File: src/rtl/spandex_home_pkg.sv
// Shared types for the Spandex home-side request responder.
// Holds message codes, FSM states and the latched request bundle.
package spandex_home_pkg;

    localparam int LINE_WORDS = 4;
    localparam int WORD_BITS  = 64;
    localparam int ADDR_BITS  = 28;
    localparam int CNT_BITS   = 4;
    localparam int LINE_BITS  = LINE_WORDS * WORD_BITS;

    localparam logic [2:0] REQ_V     = 3'd0;
    localparam logic [2:0] REQ_S     = 3'd1;
    localparam logic [2:0] REQ_WT    = 3'd2;
    localparam logic [2:0] REQ_O     = 3'd3;
    localparam logic [2:0] REQ_WB    = 3'd4;
    localparam logic [2:0] REQ_ODATA = 3'd5;

    localparam logic [2:0] RSP_S      = 3'd0;
    localparam logic [2:0] RSP_O      = 3'd1;
    localparam logic [2:0] RSP_V      = 3'd2;
    localparam logic [2:0] RSP_WB_ACK = 3'd3;

    typedef enum logic [1:0] {
        IDLE     = 2'd0,
        MEM_REQ  = 2'd1,
        MEM_WAIT = 2'd2,
        RSP      = 2'd3
    } state_t;

    typedef struct packed {
        logic [2:0]           coh_msg;
        logic                 hprot;
        logic [ADDR_BITS-1:0] addr;
        logic [LINE_BITS-1:0] line;
        logic [LINE_WORDS-1:0] word_mask;
    } req_latch_t;

    function automatic logic is_read(input logic [2:0] m);
        return (m == REQ_V) || (m == REQ_S) || (m == REQ_ODATA);
    endfunction

    function automatic logic is_write(input logic [2:0] m);
        return (m == REQ_WT) || (m == REQ_WB);
    endfunction

    function automatic logic [2:0] rsp_msg(input logic [2:0] m);
        logic [2:0] r;
        r = RSP_WB_ACK;
        case (m)
            REQ_V:              r = RSP_V;
            REQ_S:              r = RSP_S;
            REQ_O, REQ_ODATA:   r = RSP_O;
            default:            r = RSP_WB_ACK;
        endcase
        return r;
    endfunction

endpackage

File: src/rtl/l2_req_responder.sv
// Directory-less home endpoint: services one L2 request at a time
// against a simple backing-memory port and returns the response.
module l2_req_responder
    import spandex_home_pkg::*;
#(
    parameter int WORDS_PER_LINE = LINE_WORDS,
    parameter int BITS_PER_WORD  = WORD_BITS,
    parameter int LINE_ADDR_BITS = ADDR_BITS,
    parameter int INVACK_BITS    = CNT_BITS
) (
    input  logic                                    clk,
    input  logic                                    rst,
    input  logic                                    l2_req_out_valid,
    output logic                                    l2_req_out_ready,
    input  logic [2:0]                              l2_req_out_coh_msg,
    input  logic                                    l2_req_out_hprot,
    input  logic [LINE_ADDR_BITS-1:0]               l2_req_out_addr,
    input  logic [WORDS_PER_LINE*BITS_PER_WORD-1:0] l2_req_out_line,
    input  logic [WORDS_PER_LINE-1:0]               l2_req_out_word_mask,
    output logic                                    l2_rsp_in_valid,
    input  logic                                    l2_rsp_in_ready,
    output logic [2:0]                              l2_rsp_in_coh_msg,
    output logic [LINE_ADDR_BITS-1:0]               l2_rsp_in_addr,
    output logic [WORDS_PER_LINE*BITS_PER_WORD-1:0] l2_rsp_in_line,
    output logic [WORDS_PER_LINE-1:0]               l2_rsp_in_word_mask,
    output logic [INVACK_BITS-1:0]                  l2_rsp_in_invack_cnt,
    output logic                                    mem_req_valid,
    input  logic                                    mem_req_ready,
    output logic                                    mem_req_write,
    output logic                                    mem_req_hprot,
    output logic [LINE_ADDR_BITS-1:0]               mem_req_addr,
    output logic [WORDS_PER_LINE*BITS_PER_WORD-1:0] mem_req_line,
    output logic [WORDS_PER_LINE-1:0]               mem_req_wmask,
    input  logic                                    mem_rsp_valid,
    input  logic [WORDS_PER_LINE*BITS_PER_WORD-1:0] mem_rsp_line,
    output logic                                    bad_msg_err
);

    state_t     state, state_nxt;
    req_latch_t req;
    logic [WORDS_PER_LINE*BITS_PER_WORD-1:0] rd_line;
    logic accept;
    logic in_msg_ok;
    logic rsp_has_data;

    assign l2_req_out_ready = rst && (state == IDLE);
    assign accept    = l2_req_out_valid && l2_req_out_ready;
    assign in_msg_ok = is_read(l2_req_out_coh_msg)
                    || is_write(l2_req_out_coh_msg)
                    || (l2_req_out_coh_msg == REQ_O);

    always_comb begin
        state_nxt = state;
        unique case (1'b1)
            (state == IDLE): begin
                if (accept) begin
                    if (is_read(l2_req_out_coh_msg) || is_write(l2_req_out_coh_msg))
                        state_nxt = MEM_REQ;
                    else if (l2_req_out_coh_msg == REQ_O)
                        state_nxt = RSP;
                end
            end
            (state == MEM_REQ): begin
                if (mem_req_ready)
                    state_nxt = is_write(req.coh_msg) ? RSP : MEM_WAIT;
            end
            (state == MEM_WAIT): begin
                if (mem_rsp_valid)
                    state_nxt = RSP;
            end
            (state == RSP): begin
                if (l2_rsp_in_ready)
                    state_nxt = IDLE;
            end
            default: state_nxt = IDLE;
        endcase
    end

    always_ff @(posedge clk) begin
        if (!rst) begin
            state       <= IDLE;
            req         <= '0;
            rd_line     <= '0;
            bad_msg_err <= 1'b0;
        end else begin
            state <= state_nxt;
            if (accept) begin
                req.coh_msg   <= l2_req_out_coh_msg;
                req.hprot     <= l2_req_out_hprot;
                req.addr      <= l2_req_out_addr;
                req.line      <= l2_req_out_line;
                req.word_mask <= l2_req_out_word_mask;
            end
            if ((state == MEM_WAIT) && mem_rsp_valid)
                rd_line <= mem_rsp_line;
            if (accept && !in_msg_ok)
                bad_msg_err <= 1'b1;
        end
    end

    // Outputs are forced to zero whenever their valid is low.
    assign mem_req_valid = (state == MEM_REQ);
    assign mem_req_write = mem_req_valid && is_write(req.coh_msg);
    assign mem_req_hprot = mem_req_valid && req.hprot;
    assign mem_req_addr  = mem_req_valid ? req.addr : '0;
    assign mem_req_line  = mem_req_write ? req.line : '0;
    assign mem_req_wmask = mem_req_write ? req.word_mask : '0;

    assign rsp_has_data = is_read(req.coh_msg);

    assign l2_rsp_in_valid     = (state == RSP);
    assign l2_rsp_in_coh_msg   = l2_rsp_in_valid ? rsp_msg(req.coh_msg) : '0;
    assign l2_rsp_in_addr      = l2_rsp_in_valid ? req.addr : '0;
    assign l2_rsp_in_line      = (l2_rsp_in_valid && rsp_has_data) ? rd_line : '0;
    assign l2_rsp_in_word_mask = !l2_rsp_in_valid ? '0
                               : (req.coh_msg == REQ_S) ? '1 : req.word_mask;
    assign l2_rsp_in_invack_cnt = '0;

endmodule

File: config.mk
export PLATFORM = ihp-sg13g2
export DESIGN_NAME = l2_req_responder
export DESIGN_NICKNAME = d
export VERILOG_FILES = /design/src/rtl/spandex_home_pkg.sv /design/src/rtl/l2_req_responder.sv
export SDC_FILE = /design/constraint.sdc
export NUM_CORES = 1
export LEC_CHECK = 0
export ABC_AREA = 1
export BUFFER_PORTS_ARGS = -buffer_cell sg13g2_buf_2
export CAP_MARGIN = 20
export CORE_AREA = 22 22 371 374
export DETAILED_ROUTE_END_ITERATION = 8
export DIE_AREA = 0 0 393 396
export PLACE_DENSITY = 0.68
export SYNTH_ARGS = -nofsm -noshare
export SYNTH_HDL_FRONTEND = slang
export SYNTH_SLANG_ARGS = --single-unit
File: constraint.sdc
create_clock -name clk -period 3.7 [get_ports clk]
set_clock_uncertainty 0.2 [all_clocks]
set_input_delay 0 -clock clk [delete_from_list [all_inputs] [get_ports clk]]
set_output_delay 0 -clock clk [all_outputs]
set_load 0.02 [all_outputs]
# Word level (Yosys, flattened, before mapping)
# Cells that the tools add are included.
# Widths: inputs -> output; s select.
[totals]
reg_bits = 551
input_bits = 554
out_inout_bits = 589
elab_cells = 64
[classes]
eq_ne = 18
mux = 17
n_reduce_logical = 21
[ops]
columns = ["operator", "count"]
rows = [
  ["$mux 256", 2],
  ["$mux 28", 2],
  ["$eq 3x2->1 const B", 4],
  ["$eq 3x3->1 const B", 4],
  ["$mux 2", 6],
  ["$mux 4", 3],
  ["$logic_or 1x1->1", 8],
  ["$pmux 2 s4", 1],
  ["$logic_and 1x1->1", 7],
  ["$eq 3x1->1 const B", 2],
  ["$logic_not 3->1", 2],
  ["$pmux 2 s3", 1],
  ["$reduce_and 5->1", 1],
  ["$eq 2x2->1 const B", 2],
  ["$ne 2x1->1 const B", 2],
  ["$ne 2x2->1 const B", 2],
  ["$mux 3", 1],
  ["$ne 3x1->1 const B", 1],
  ["$eq 2x1->1 const B", 1],
  ["$logic_not 2->1", 1],
  ["$reduce_or 2->1", 1],
  ["$logic_not 1->1", 1],
  ["$mux 1", 1],
]

# Logic depth before layout (Yosys ltp)
# Gate-level depths: netlist of the first run.
[logic_depth]
ltp_word = 7
ltp_mapped = 9
depth_no_buf = 7

# Worst setup path after synthesis of the first run
# No wires, ideal clock.
[synth_timing]
path_type = "register to register"
start = "register state[1]"
end = "register req[100] (netlist name)"
setup_ns = 0.126
t_arrival_ns = 0.962
t_required_ns = 3.374
path_slack_ns = 2.412
path_stages_with_launch = 9
path_buffers = 5
synth_period_minus_slack_ns = 1.288
cell_sequence = "dfrbpq_1 -> buf_8 -> nor3_2 -> nand2_2 -> buf_4 -> buf_16 -> buf_16 -> buf_16 -> o21ai_1"
[synth_between]
elab_chain_cells = 3
[synth_rtl]
columns = ["item", "line_no", "source"]
rows = [
  ["from (decl)", "l2_req_responder.sv:39", "state_t state, state_nxt;"],
  ["from (signal assigned)", "l2_req_responder.sv:86", "state <= state_nxt;"],
  ["$logic_not 2->1", "l2_req_responder.sv:46", "assign l2_req_out_ready = rst && (state == IDLE);"],
  ["$logic_and 1x1->1", "l2_req_responder.sv:46", ""],
  ["via l2_req_out_ready", "l2_req_responder.sv:14", "output logic l2_req_out_ready,"],
  ["$logic_and 1x1->1", "l2_req_responder.sv:47", "assign accept = l2_req_out_valid && l2_req_out_ready;"],
  ["to (decl)", "l2_req_responder.sv:40", "req_latch_t req;"],
]
# The timed path passes the listed nets, and every way through them passes these cells.
# A chain may end at the register's enable or synchronous reset.

# Worst setup path after layout of the first run
[layout_timing]
start = "input rst"
end = "register req[59] (netlist name)"
[layout_between]
elab_chain_cells = 2
[layout_rtl]
columns = ["item", "line_no", "source"]
rows = [
  ["from (decl)", "l2_req_responder.sv:12", "input logic rst,"],
  ["$logic_and 1x1->1", "l2_req_responder.sv:46", ""],
  ["$logic_and 1x1->1", "l2_req_responder.sv:47", ""],
]
# Several ways; a longest one is shown, not always the timed one.

==> metrics list, run 1 <==
- The routed design could run at a clock period as short as roughly 2.7 ns.
- In the post-synthesis netlist, the biggest area contributors are dfrbpq_1, o21ai_1, nor2b_1, inv_1, a21oi_1.
- Sum of negative setup slack: 0 ns
* Slew @ Worst Pin: roughly 0.41 ns
- DP HPWL: ~140,000 µm
- Detailed-route vias per instance: a little under 6
- Total of buffers placed on input and output ports: between 1,000 and 1,500
- # H-tree levels: 4
- Cell Chain, Critical Path: dlygate4sd3_1 > buf_2 > dlygate4sd3_1 > inv_2 > nor3_2 > nand2_2 > buf_1 > buf_1 > buf_1 > buf_1 > buf_1 > nand3_1 > o21ai_1 > dlygate4sd3_1
* Area of the core: ~120,000 µm²
* Maximum vdd ir drop: just under 6 mV
- CP top delay family: buffers and inverters
- The analysis attributes to cell leakage a power of 3240 nW.
* Run status: finished, violations left
- Vertical extent of the die: roughly 400 µm
- Total number of placement rows: 92
* Fraction of final layout cells sized beyond drive strength 1: 0.206
* Die area: between 150,000 and 200,000 µm²
- Of the post-synthesis cell area, the dominant cell type holds 0.546.
* Proportion of total power due to net switching: 0.212
* Total global routing overflow: 0
* Clock-pin transition on the worst setup and hold timing paths: about 0.03 ns
* Yosys cell types: 23
* Required time of the worst setup path: roughly 3.7 ns
- Clock latency reported for the late side of the worst-skew pair: approximately 0.34 ns
- Final Max Slew Viols: 0
- Category of the worst setup path launch point: input port
- Tapcells inserted: 0
- The routed layout has roughly 35,000 vias.
* Crit path top cell by count: buf_1
- The tool flagged a number of max-cap violations equal to 0.
- Final Cycle Share: 0.722
- Counting every instance in the synthesized netlist gives approximately 3,000.
- Sequential area share after synthesis: 0.546
- Internal power of the cells: 0.0153 W
- The max-fanout violation count came to 1.
- Buffering stage count on the worst path with inverters included: 10
- STA puts the critical path data arrival time at roughly 2.7 ns.
* Most common cell in the synthesized netlist: inv_1
* Setup repair after global routing missed its margin: no
- Count of endpoints failing setup in the final report: 0
* Overall routed net length: approximately 210,000 µm
* Antenna violations before repair: 1
- Worst path max stage delay: just over 0.4 ns
* Combined global-route utilization of all metal layers: 0.161
* Root buffer cell: buf_16
- Most area-hungry cell type in the Yosys netlist: dfrbpq_1
- No sink is reached through more buffers than the 3 on the longest clock path.
* Largest fanout of any net on the critical path: 8
- Relative area change from synthesis to final layout: 70.5%
* Initial core utilization: 0.408
- Top cell types by occurrence after synthesis: inv_1, dfrbpq_1, o21ai_1
- TritonCTS built the clock tree.
- Clock tree synthesis found a total of between 500 and 600 sinks.
* Pin count of the biggest net entering global routing: 17
- The largest individual stage delay along the critical path comes from the cell dlygate4sd3_1.
- Inserted Clock Buffers: 86
- The number of antenna diodes in the final layout is 0.
- Non-filler cells, final: roughly 6,000
- Before antenna repair, the detailed router went through 5 iterations.
- For this run, the number of Yosys warnings is 1.
- The number of global-route vias before repair is 32,800.
* Detail-routed net length per standard cell: around 35 µm
- The first global-routing pass estimated 281,000 µm of wire.
* Type of element capturing the critical path: register
- The worst pin sits at a relative slew slack of 0.835.
- Portion of total power attributed to combinational logic: 0.177
- The final reports fail on max-fanout violations.
- The detailed router finished its first iteration with 4,133 violations.
- Number of routed nets with antenna violations: 0
- Of the total power, the clock network draws 0.299.
- Summing every instance area after synthesis gives 49,500 µm².
- Power density over the cells: ~230 nW/µm²
* Switching power total: between 0.004 and 0.005 W
* Average size of a mapped cell: between 15 and 20 µm²
- In the final design database the tool counted roughly 6,600 nets.
* Flop and latch count out of synthesis: between 500 and 600
- The most used flip-flop cell after synthesis is dfrbpq_1.
* Category of the critical setup timing path: input port to register
- Once placement completed, the tool counted placed cells totaling about 5,000.
- The die is 393 µm wide.
- The congestion estimate from routability-driven global placement came to roughly 0.71.
* Class of the worst hold path: input port to register
- Hold Fails Final Rpt: 0
- Fmax achieved: between 300 and 400 MHz
- The share of total power dissipated in sequential elements is 0.524.
* DRC: 0
- I/O pins: roughly 1,100
[power groups by stage]
stage	logic, W	registers (W)	clock network [W]
floorplan	0.00202	0.00997	0
global placement	0.00229	0.0101	0
detailed placement	0.00233	0.0102	0
CTS	0.00311	0.0101	0.00574
global route	0.00367	0.0102	0.00602
finish	0.00345	0.0102	0.00581
[sequential cells by signal, indices dropped and copies added (netlist names)]
| register | count |
|---|---|
| bad_msg_err | 1 |
| req | 292 |
| state | 2 |
| rd_line | 256 |
[cell type report]
cell class / instances / area (µm²)
fillers: 4885 / 36800
clock inverters: 1 / 5.44
tie cells: 556 / 4040
flip-flops and latches: 551 / 27000
clock buffers: 97 / 4400
repair buffers: 2578 / 30500
multi-input cells: 1708 / 15400
inverters: 557 / 3040
[repair_timing]
action / 4_1_cts / 5_1_grt
hold buffers: 997 / 71
setup buffers: 0 / 0
hold endpoints to repair: 551 / 61
resized for setup: 0 / 0
[logic make-up (layout without fill, tap and decap cells)]
kind of cell	Yosys count	count (layout)	share of synthesized area
AO/OA/AOI/OAI	848	848	0.156
flip-flops	551	551	0.546
AND/OR/NAND/NOR	860	860	0.155
buffers and inverters	815	3233	0.143
other	2	556	0.000293
[worst register-to-register path, stage by stage (launching register included)]
cell and delay [ns]:
dfrbpq_1 0.25, nand2_2 0.17, nor2_1 0.08, nand2_1 0.35, buf_1 0.28, nand2_1 0.07, nand3_1 0.08, dlygate4sd3_1 0.39
a21oi_1 0.06, dlygate4sd3_1 0.37
[path summary, 6_finish.rpt]
path,from,end,slack [ns],cells after the start
min,mem_rsp_line[176],rd_line[176]$_SDFFE_PN0P_,0.04,4
max reg2reg,state[0]$_SDFFE_PN0P_,state[0]$_SDFFE_PN0P_,1.28,9
max,rst,req[59]$_SDFFE_PN0P_,1.03,14
min reg2reg,req[252]$_SDFFE_PN0P_,req[252]$_SDFFE_PN0P_,0.09,2
[layout by cell type, fill, tap and decap left out, types with 97 or more instances in the layout]
master         instances
a21oi_1              299
dfrbpq_1             551
buf_1                367
nor2b_1              513
nand3_1              263
tiehi                551
o21ai_1              549
buf_2               1141
buf_16                97
dlygate4sd3_1       1068
inv_1                555
[routing by layer]
layer,GRT usage,routed length (µm),share of wire,up-vias
Metal5,0.00142,1600,0.0075,-
Metal4,0.0241,26200,0.12,147
Metal3,0.231,82700,0.39,2889
Metal2,0.406,102000,0.48,16700
Metal1,-,-,-,15600
[through the flow]
step	instance area (µm²)	util	worst slack, ns	power [W]	hold WS, ns
finish	84300	0.696	1.03	0.0194	0.0407
global route	84300	0.696	0.959	0.0199	-0.000170
CTS	83200	0.686	1.21	0.0190	-0.395
detailed placement	62500	0.516	1.58	0.0125	-0.0310
global placement	62500	0.516	1.64	0.0124	-0.0348
floorplan	53500	-	2.41	0.0120	-0.104
(Power assumes the default switching activity.)
==> run 2, diff against run 1 <==
ABC_AREA = 0   (was 1)
PLACE_DENSITY = 0.7   (was 0.68)
clock period = 2.52 ns   (was 3.7 ns; I/O delays follow)
==> metrics list, run 2 <==
- Global-route wire length before repair: 256,000 µm (was 281,000 µm)
- For this run, the top clock speed supported by timing is roughly 440 MHz.
* Overall routed net length: 183,000 µm (was 213,000 µm)
- The largest net degree at the start of global routing is 17 (unchanged).
- Fraction of final layout cells sized beyond drive strength 1: 0.242 (was 0.206)
- Max FFs per register: 292 (unchanged)
* Final nets: 5,744 (was 6,592)
* Required time of the worst setup path: 2.32 ns (was 3.71 ns)
* Synth top area cells: dfrbpq_1, and2_1, mux2_1, buf_16, buf_8 (was dfrbpq_1, o21ai_1, nor2b_1, inv_1, a21oi_1)
- The height of the die is 396 µm (unchanged).
* Number of routed nets with antenna violations: 0 (unchanged)
- The area of the die was 156,000 µm² (unchanged).
- Category of the worst setup path launch point: register (was input port)
- Class of the worst hold path: input port to register (unchanged)
- Clock latency reported for the late side of the worst-skew pair: 0.34 ns (about the same)
* Non-filler cells, final: 5,200 (was 6,048)
- Area of the core: 121,000 µm² (unchanged)
* Largest regs: req (292), rd_line (256), state (2) (unchanged)
- The relative area change from synthesis to final layout came to 60.1% (was 70.5%).
- Count of endpoints failing setup in the final report: 0 (unchanged)
- Max_cap viols: 0 (unchanged)
- # H-tree levels: 4 (unchanged)
- Dividing the final minimum period by the clock period gives 0.908.
- The number of DRC markers in iteration 0 is 2,260 (was 4,133).
- Most area-hungry cell type in the Yosys netlist: dfrbpq_1 (unchanged)
- Sum of negative setup slack: 0 ns (unchanged)
- Sequential area share after synthesis: 0.524 (was 0.546)
- Overall power after layout: 0.0240 W (was 0.0194 W)
* Arrival time of data at the critical path endpoint: 2.09 ns (was 2.68 ns)
- Leading cell type in the layout, fill and taps excluded: buf_2 (unchanged)
- Crit path top cell by count: buf_1 (unchanged)
- Inserted Clock Buffers: 86 (unchanged)
- Violated checks: max-fanout violations (unchanged)
- Leakage power total: 3320 nW (was 3240 nW)
- Total via count in the routed design: 28,100 (was 35,400)
- Number of iterations in the first detailed-routing pass: 5 (unchanged)
- Horizontal die dimension: 393 µm (unchanged)
* Initial core utilization: 0.425 (was 0.408)
- The delay of the slowest cell on the worst path is 0.28 ns (was 0.41 ns).
- The via density per instance was 5.40 (was 5.85).
* Area share of the leading cell type in the synthesized netlist: 0.524 (was 0.546)
- The well tap count came to 0 (unchanged).
* Total number of yosys warnings: 1 (unchanged)
* Largest fanout of any net on the critical path: 8 (unchanged)
- The clock-pin slew on the worst setup and hold paths came to 0.03 ns (about the same).
* Detail-routed net length per standard cell: 35.2 µm (about the same)
* Minimum clock period after layout: ~2.3 ns
- The max-fanout violation count is 1 (unchanged).
- Combined global-route utilization of all metal layers: 0.148 (was 0.161)
- The distinct cell type count after synthesis is 26 (was 23).
- The post-DP HPWL was 128,000 µm (was 139,000 µm).
- Maximum vdd ir drop: 12.7 mV (was 5.85 mV)
* Average size of a mapped cell: 20.9 µm² (was 16.1 µm²)
- Gpl congestion: 0.649 (was 0.707)
* Most frequent cells in the layout: buf_2, and2_1, dlygate4sd3_1 (was buf_2, dlygate4sd3_1, inv_1)
* Critical Path Slowest Stage Cell: dfrbpq_1 (was dlygate4sd3_1)
- Total of buffers placed on input and output ports: 1,137 (unchanged)
* Number of placed instances with taps included: 4,241 (was 4,882)
- Cell Chain, Critical Path: nand2_1 > nor3_2 > buf_2 > buf_1 > buf_1 > buf_1 > and2_1 > buf_2 (was dlygate4sd3_1 > buf_2 > dlygate4sd3_1 > inv_2 > nor3_2 > nand2_2 > buf_1 > buf_1 > buf_1 > buf_1 > buf_1 > nand3_1 > o21ai_1 > dlygate4sd3_1).
- The critical path endpoint category is an output pin (was register).
* Hold Fails Final Rpt: 0 (unchanged)
* Number of global-route vias before repair: 29,000 (was 32,800)
- Total setup buffers inserted after CTS: 0 (unchanged)
- Top cell types by occurrence after synthesis: and2_1, dfrbpq_1, mux2_1 (was inv_1, dfrbpq_1, o21ai_1).
* Most flop-heavy register: req (unchanged)
- Run status: finished, violations left (unchanged).
* Total number of placement rows: 92 (unchanged)
* Most common cell in the synthesized netlist: and2_1 (was inv_1)
- Slew @ Worst Pin: 0.553 ns (was 0.413 ns)
* Antenna violations before repair: 1 (unchanged)
- The remaining design rule violation count is 0 (unchanged).
- The TritonCTS clock tree was done (unchanged).
* Antenna diode count: 0 (unchanged)
- The maximum buffer depth of the clock tree came to 3 (unchanged).
- Clock sink count: 551 (unchanged)
- Final Max Slew Viols: 0 (unchanged)
- I/O pins: 1,143 (unchanged)
- The summed instance area of the synthesized netlist came to 51,500 µm² (was 49,500 µm²).
- Root buffer cell: buf_16 (unchanged)
- The areal power density over the cells came to 291 nW/µm² (was 231 nW/µm²).
- Category of the critical setup timing path: register to output pin (was input port to register)
- Predominant post-synthesis flop cell: dfrbpq_1 (unchanged)
* Cells after Synth: 2,463 (was 3,076)
* Flop and latch count out of synthesis: 551 (unchanged)
* Setup repair after global routing missed its margin: no (unchanged)
- The worst slew margin relative to its limit came to 0.779 (was 0.835).
- The total congestion overflow after global routing was 0 (unchanged).
[run 2: cell count changes after synthesis, sizes merged, moves of 3 or more]
cell	before	now
nor2	67	8
nand2	11	6
o21ai	549	1
nor2b	513	4
inv	557	9
a221oi	0	3
a21oi	299	6
nand3	263	0
buf	258	200
and2	0	1116
mux2	0	548
[run 2: per-stage QoR]
step / util / instance area [µm²] / hold slack, ns / worst slack [ns]
after floorplan: - / 55500 / -0.115 / 1.33
after global placement: 0.528 / 64000 / -0.0207 / 0.608
after detailed placement: 0.528 / 64000 / -0.0136 / 0.552
after CTS: 0.680 / 82500 / 0.000752 / 0.212
after global routing: 0.680 / 82500 / 0.0215 / 0.0614
final: 0.680 / 82500 / 0.0607 / 0.232
[run 2: area by class of cell]
cell class	count	area, µm²
clock buffer	97	4400
clock inverter	1	5.44
fill	5026	38700
inverter	9	54.4
multi-input combinational	1701	20400
sequential	551	27000
tie	556	4040
timing repair buffer	2285	26500
[run 2: cells by family (layout without fill, tap and decap cells)]
logic type      Yosys count  after routing  synth area share
mux                     548            548             0.193
compound gates           10             10           0.00208
xor+xnor                  1              1          0.000282
flops                   551            551             0.524
simple gates           1142           1142             0.201
buf+inv                 209           2392            0.0788
other cells               2            556          0.000282
[run 2: final timing paths]
kind,from,slack [ns],to,cells after the start
max,state[0]$_SDFFE_PN0P_,0.23,l2_rsp_in_line[155],8
min,l2_req_out_line[33],0.06,req[37]$_SDFFE_PN0P_,3
max reg2reg,state[0]$_SDFFE_PN0P_,0.26,rd_line[136]$_SDFFE_PN0P_,7
min reg2reg,bad_msg_err$_SDFFE_PN0P_,0.10,bad_msg_err$_SDFFE_PN0P_,2
[run 2: power breakdown]
group / switching [W] / internal (W)
Sequential: 0.000246 / 0.0126
Clock: 0.00285 / 0.00559
Combinational: 0.00104 / 0.00167
Total: 0.00413 / 0.0198
[run 2: worst max-delay path: cells and delay by family (launching register included)]
family                 cells  cell delay [ns]
buffers and inverters      5             0.91
DFF                        1             0.28
and+or+nand+nor            3             0.55
[run 2: what timing repair did]
| action | CTS | global route |
|---|---|---|
| endpoints found under the hold margin | 551 | 0 |
| hold buffers | 861 | 0 |
| resized for setup | 0 | 0 |
[run 2: layer usage]
| layer | wire length, µm | global-route usage | vias up | part of all wire |
|---|---|---|---|---|
| Metal1 | - | - | 13300 | - |
| Metal2 | 95600 | 0.373 | 13500 | 0.52 |
| Metal5 | 552 | 0.00129 | - | 0.0030 |
| Metal3 | 75100 | 0.218 | 1224 | 0.41 |
| Metal4 | 11700 | 0.0145 | 25 | 0.064 |
==> run 3, diff against run 2 <==
PLACE_DENSITY = 0.76   (was 0.7)
==> metrics list, run 3 (synthesis results as in run 2) <==
* Fraction of power consumed by the clock network: 0.353 (was 0.352)
- Number of routed nets with antenna violations: 0 (unchanged)
* Worst path max stage delay: 0.59 ns (was 0.28 ns)
- Antenna violations before repair: 3 (was 1)
- The TritonCTS clock tree is done (unchanged).
- Clock sink count: 551 (unchanged)
- Global-route wire length before repair: 272,000 µm (was 256,000 µm)
- Total global routing overflow: 0 (unchanged)
* Leading cell type in the layout, fill and taps excluded: buf_2 (unchanged)
* Category of the worst setup path launch point: register (unchanged)
* Sequential fraction of design power: 0.533 (was 0.535)
* Final Max Slew Viols: 0 (unchanged)
* Pre-CTS worst setup slack: 0.420 ns (was 0.552 ns)
- Most flop-heavy register: req (unchanged)
- The power dissipated by switching net loads is 0.00426 W (was 0.00413 W).
- Largest fanout of any net on the critical path: 8 (unchanged)
- Iteration-0 DRC count of the detailed router: 3,060 (was 2,260)
* Number of iterations in the first detailed-routing pass: 5 (unchanged)
* Max_cap viols: 0 (unchanged)
- Cell Chain, Critical Path: inv_4 > nand4_1 > buf_1 > buf_4 > buf_1 > mux2_1 > dlygate4sd3_1 (was nand2_1 > nor3_2 > buf_2 > buf_1 > buf_1 > buf_1 > and2_1 > buf_2)
- Maximum vdd ir drop: 16.6 mV (was 12.7 mV)
- Register-to-Register Path Depth: 7 (unchanged)
* DRC: 0 (unchanged)
- The time the worst path needs with I/O delays and setup came to 2.29 ns (about the same).
- Pin count of the biggest net entering global routing: 17 (unchanged)
- The Metal4 usage is 0.0212 (was 0.0145).
- The number of global-route vias before repair is 29,400 (was 29,000).
* Clock-pin transition on the worst setup and hold timing paths: 0.03 ns (about the same)
- Area taken by multi-input logic gates: 20,400 µm² (about the same)
- Violated checks: max-fanout violations (unchanged)
* Routing usage on Metal2: 0.406 (was 0.373)
- I/O pins: 1,143 (unchanged)
- PnR worst setup slack: 0.225 ns (was 0.232 ns)
- The overall global routing resource usage came to 0.158 (was 0.148).
- The routability congestion estimate from global placement was 0.662 (was 0.649).
- R2R setup slack: 0.23 ns (was 0.26 ns)
* Logic depth of the worst setup path including buffers: 7 (was 8)
* Sum of negative setup slack: 0 ns (unchanged)
* Area of all placed cells without fillers: 82,200 µm² (was 82,500 µm²)
- The number of nets in the final layout came to 5,734 (was 5,744).
- The arrival time at the worst endpoint is 2.31 ns (was 2.09 ns).
- Clock latency reported for the late side of the worst-skew pair: 0.33 ns (was 0.34 ns)
* Leakage power total: 3380 nW (was 3320 nW)
- Non-filler cells, final: 5,192 (was 5,200)
- Highest-utilization routing layer at the global route stage: Metal2 (unchanged)
- # H-tree levels: 4 (unchanged)
- The maximum clock rate is 436 MHz (was 437 MHz).
* Tapcells inserted: 0 (unchanged)
- Setup repair after global routing missed its margin: no (unchanged).
- The critical path capture point is req[286]$_SDFFE_PN0P_ (was l2_rsp_in_line[155]).
* Crit path top cell by count: buf_1 (unchanged)
* Worst flop-to-flop path startpoint: state[0]$_SDFFE_PN0P_ (unchanged)
- The area of the die is 156,000 µm² (unchanged).
- The total number of placement rows is 92 (unchanged).
* FF+latch area: 27,000 µm² (unchanged)
* Internal power of the cells: 0.0198 W (about the same)
* CP top delay family: buffers and inverters (unchanged)
- The total of endpoints with negative setup slack in the final report is 0 (unchanged).
* Number of placed instances with taps included: 4,258 (was 4,241)
* Total via count in the routed design: 29,700 (was 28,100)
* Critical Path Slowest Stage Cell: nand4_1 (was dfrbpq_1)
- Detailed-route vias per instance: 5.73 (was 5.40)
- The number of buffers and inverters on the critical path came to 5 (unchanged).
- The CTS buffer count is 86 (unchanged).
- The global routing Metal3 resource utilization was 0.222 (was 0.218).
- Category of the critical setup timing path: register to register (was register to output pin)
- Slew @ Worst Pin: 0.728 ns (was 0.553 ns)
- Largest regs: req (292), rd_line (256), state (2) (unchanged).
* Buffer depth of the longest clock path: 3 (unchanged)
- Required time of the worst setup path: 2.54 ns (was 2.32 ns)
* Total setup buffers inserted after CTS: 0 (unchanged)
* Detail-routed net length per standard cell: 37.8 µm (was 35.2 µm)
* Root buffer cell: buf_16 (unchanged)
- Overall routed net length: 196,000 µm (was 183,000 µm)
- Number of filler cells placed in the layout: 4,795 (was 5,026)
- The flip-flop count of the largest register, all copies and words added was 292 (unchanged).
- The critical path endpoint category is a register (was output pin).
* Total of buffers placed on input and output ports: 1,137 (unchanged)
* Vertical extent of the die: 396 µm (unchanged)
- The final cycle utilization of the critical path is 0.911 (was 0.908).
- The width of the die is 393 µm (unchanged).
- The area of the core was 121,000 µm² (unchanged).
- Reg-to-reg endpoint: req[286]$_SDFFE_PN0P_ (was rd_line[136]$_SDFFE_PN0P_)
- Most frequent cells in the layout: buf_2, and2_1, dlygate4sd3_1 (unchanged)
* Initial core utilization: 0.425 (unchanged)
- Class of the worst hold path: input port to register (unchanged)
- Proportion of total power due to net switching: 0.177 (was 0.172)
- Start point of the critical path: state[0]$_SDFFE_PN0P_ (unchanged)
- Run status: finished, violations left (unchanged)
- The max-fanout violation count came to 1 (unchanged).
* Hold Fails Final Rpt: 0 (unchanged)
- DP HPWL: 128,000 µm (about the same)
* Power density over the cells: 293 nW/µm² (was 291 nW/µm²)
- Relative area change from synthesis to final layout: 59.6% (was 60.1%)
- The share of total power in combinational logic is 0.114 (was 0.113).
- The total cell area at the placement stage was 64,100 µm² (was 64,000 µm²).
* Fraction of final layout cells sized beyond drive strength 1: 0.243 (was 0.242)
* Slew headroom: 0.710 (was 0.779)
run 3: cell count changes in the layout (fill, tap and decap cells not counted), moves of 2 or more:
cell,delta
antennanp,+2
dlygate4sd3_1,-27
buf_8,+2
buf_1,+15
run 3: worst min-delay path by stage:
stage                                     to                  from  slack (ns)  depth (start not counted)
finish                 req[247]$_SDFFE_PN0P_  l2_req_out_line[243]        0.06                          3
global route        rd_line[84]$_SDFFE_PN0P_      mem_rsp_line[84]       0.003                          4
CTS                 rd_line[17]$_SDFFE_PN0P_      mem_rsp_line[17]      0.0007                          4
detailed placement     state[1]$_SDFFE_PN0P_       l2_rsp_in_ready       -0.02                          2
global placement       state[1]$_SDFFE_PN0P_       l2_rsp_in_ready       -0.03                          2
floorplan              state[1]$_SDFFE_PN0P_       l2_rsp_in_ready       -0.11                          1
run 3: routing by layer:
layer   vias up  wire, µm
Metal5        -       548
Metal4       52     16800
Metal3     1926     77800
Metal2    14500    101000
Metal1    13300         -
run 3: worst register-to-register path: stages, from the launching register on:
cell and delay (ns):
dfrbpq_1 0.25, inv_4 0.05, nand4_1 0.59, buf_1 0.22
buf_4 0.12, buf_1 0.21, mux2_1 0.17, dlygate4sd3_1 0.38
run 3: timing repair:
item	CTS	global route
gates resized for setup	0	1
hold buffers	833	1
setup endpoints to repair	0	2
endpoints found under the hold margin	551	1
run 3: final cells by class:
| cell class | instances | area share |
|---|---|---|
| tie cells | 556 | 0.0491 |
| flip-flops and latches | 551 | 0.328 |
| repair buffers | 2275 | 0.319 |
| clock inverters | 1 | 0.0000662 |
| inverters | 9 | 0.000662 |
| multi-input cells | 1701 | 0.249 |
| diodes | 2 | 0.000132 |
| clock buffers | 97 | 0.0535 |
run 3: through the flow:
stage | hold slack (ns) | total power, W | util
floorplan | -0.115 | 0.0141 | -
global placement | -0.0311 | 0.0145 | 0.529
detailed placement | -0.0230 | 0.0146 | 0.529
CTS | 0.000704 | 0.0237 | 0.678
global route | 0.00274 | 0.0245 | 0.678
finish | 0.0640 | 0.0241 | 0.678
run 3: power groups by stage:
stage	clock (W)	combinational, W	sequential (W)
final	0.00850	0.00273	0.0128
after global routing	0.00881	0.00287	0.0129
after global placement	0	0.00166	0.0129
after CTS	0.00839	0.00253	0.0128
after floorplan	0	0.00133	0.0128
after detailed placement	0	0.00168	0.0129
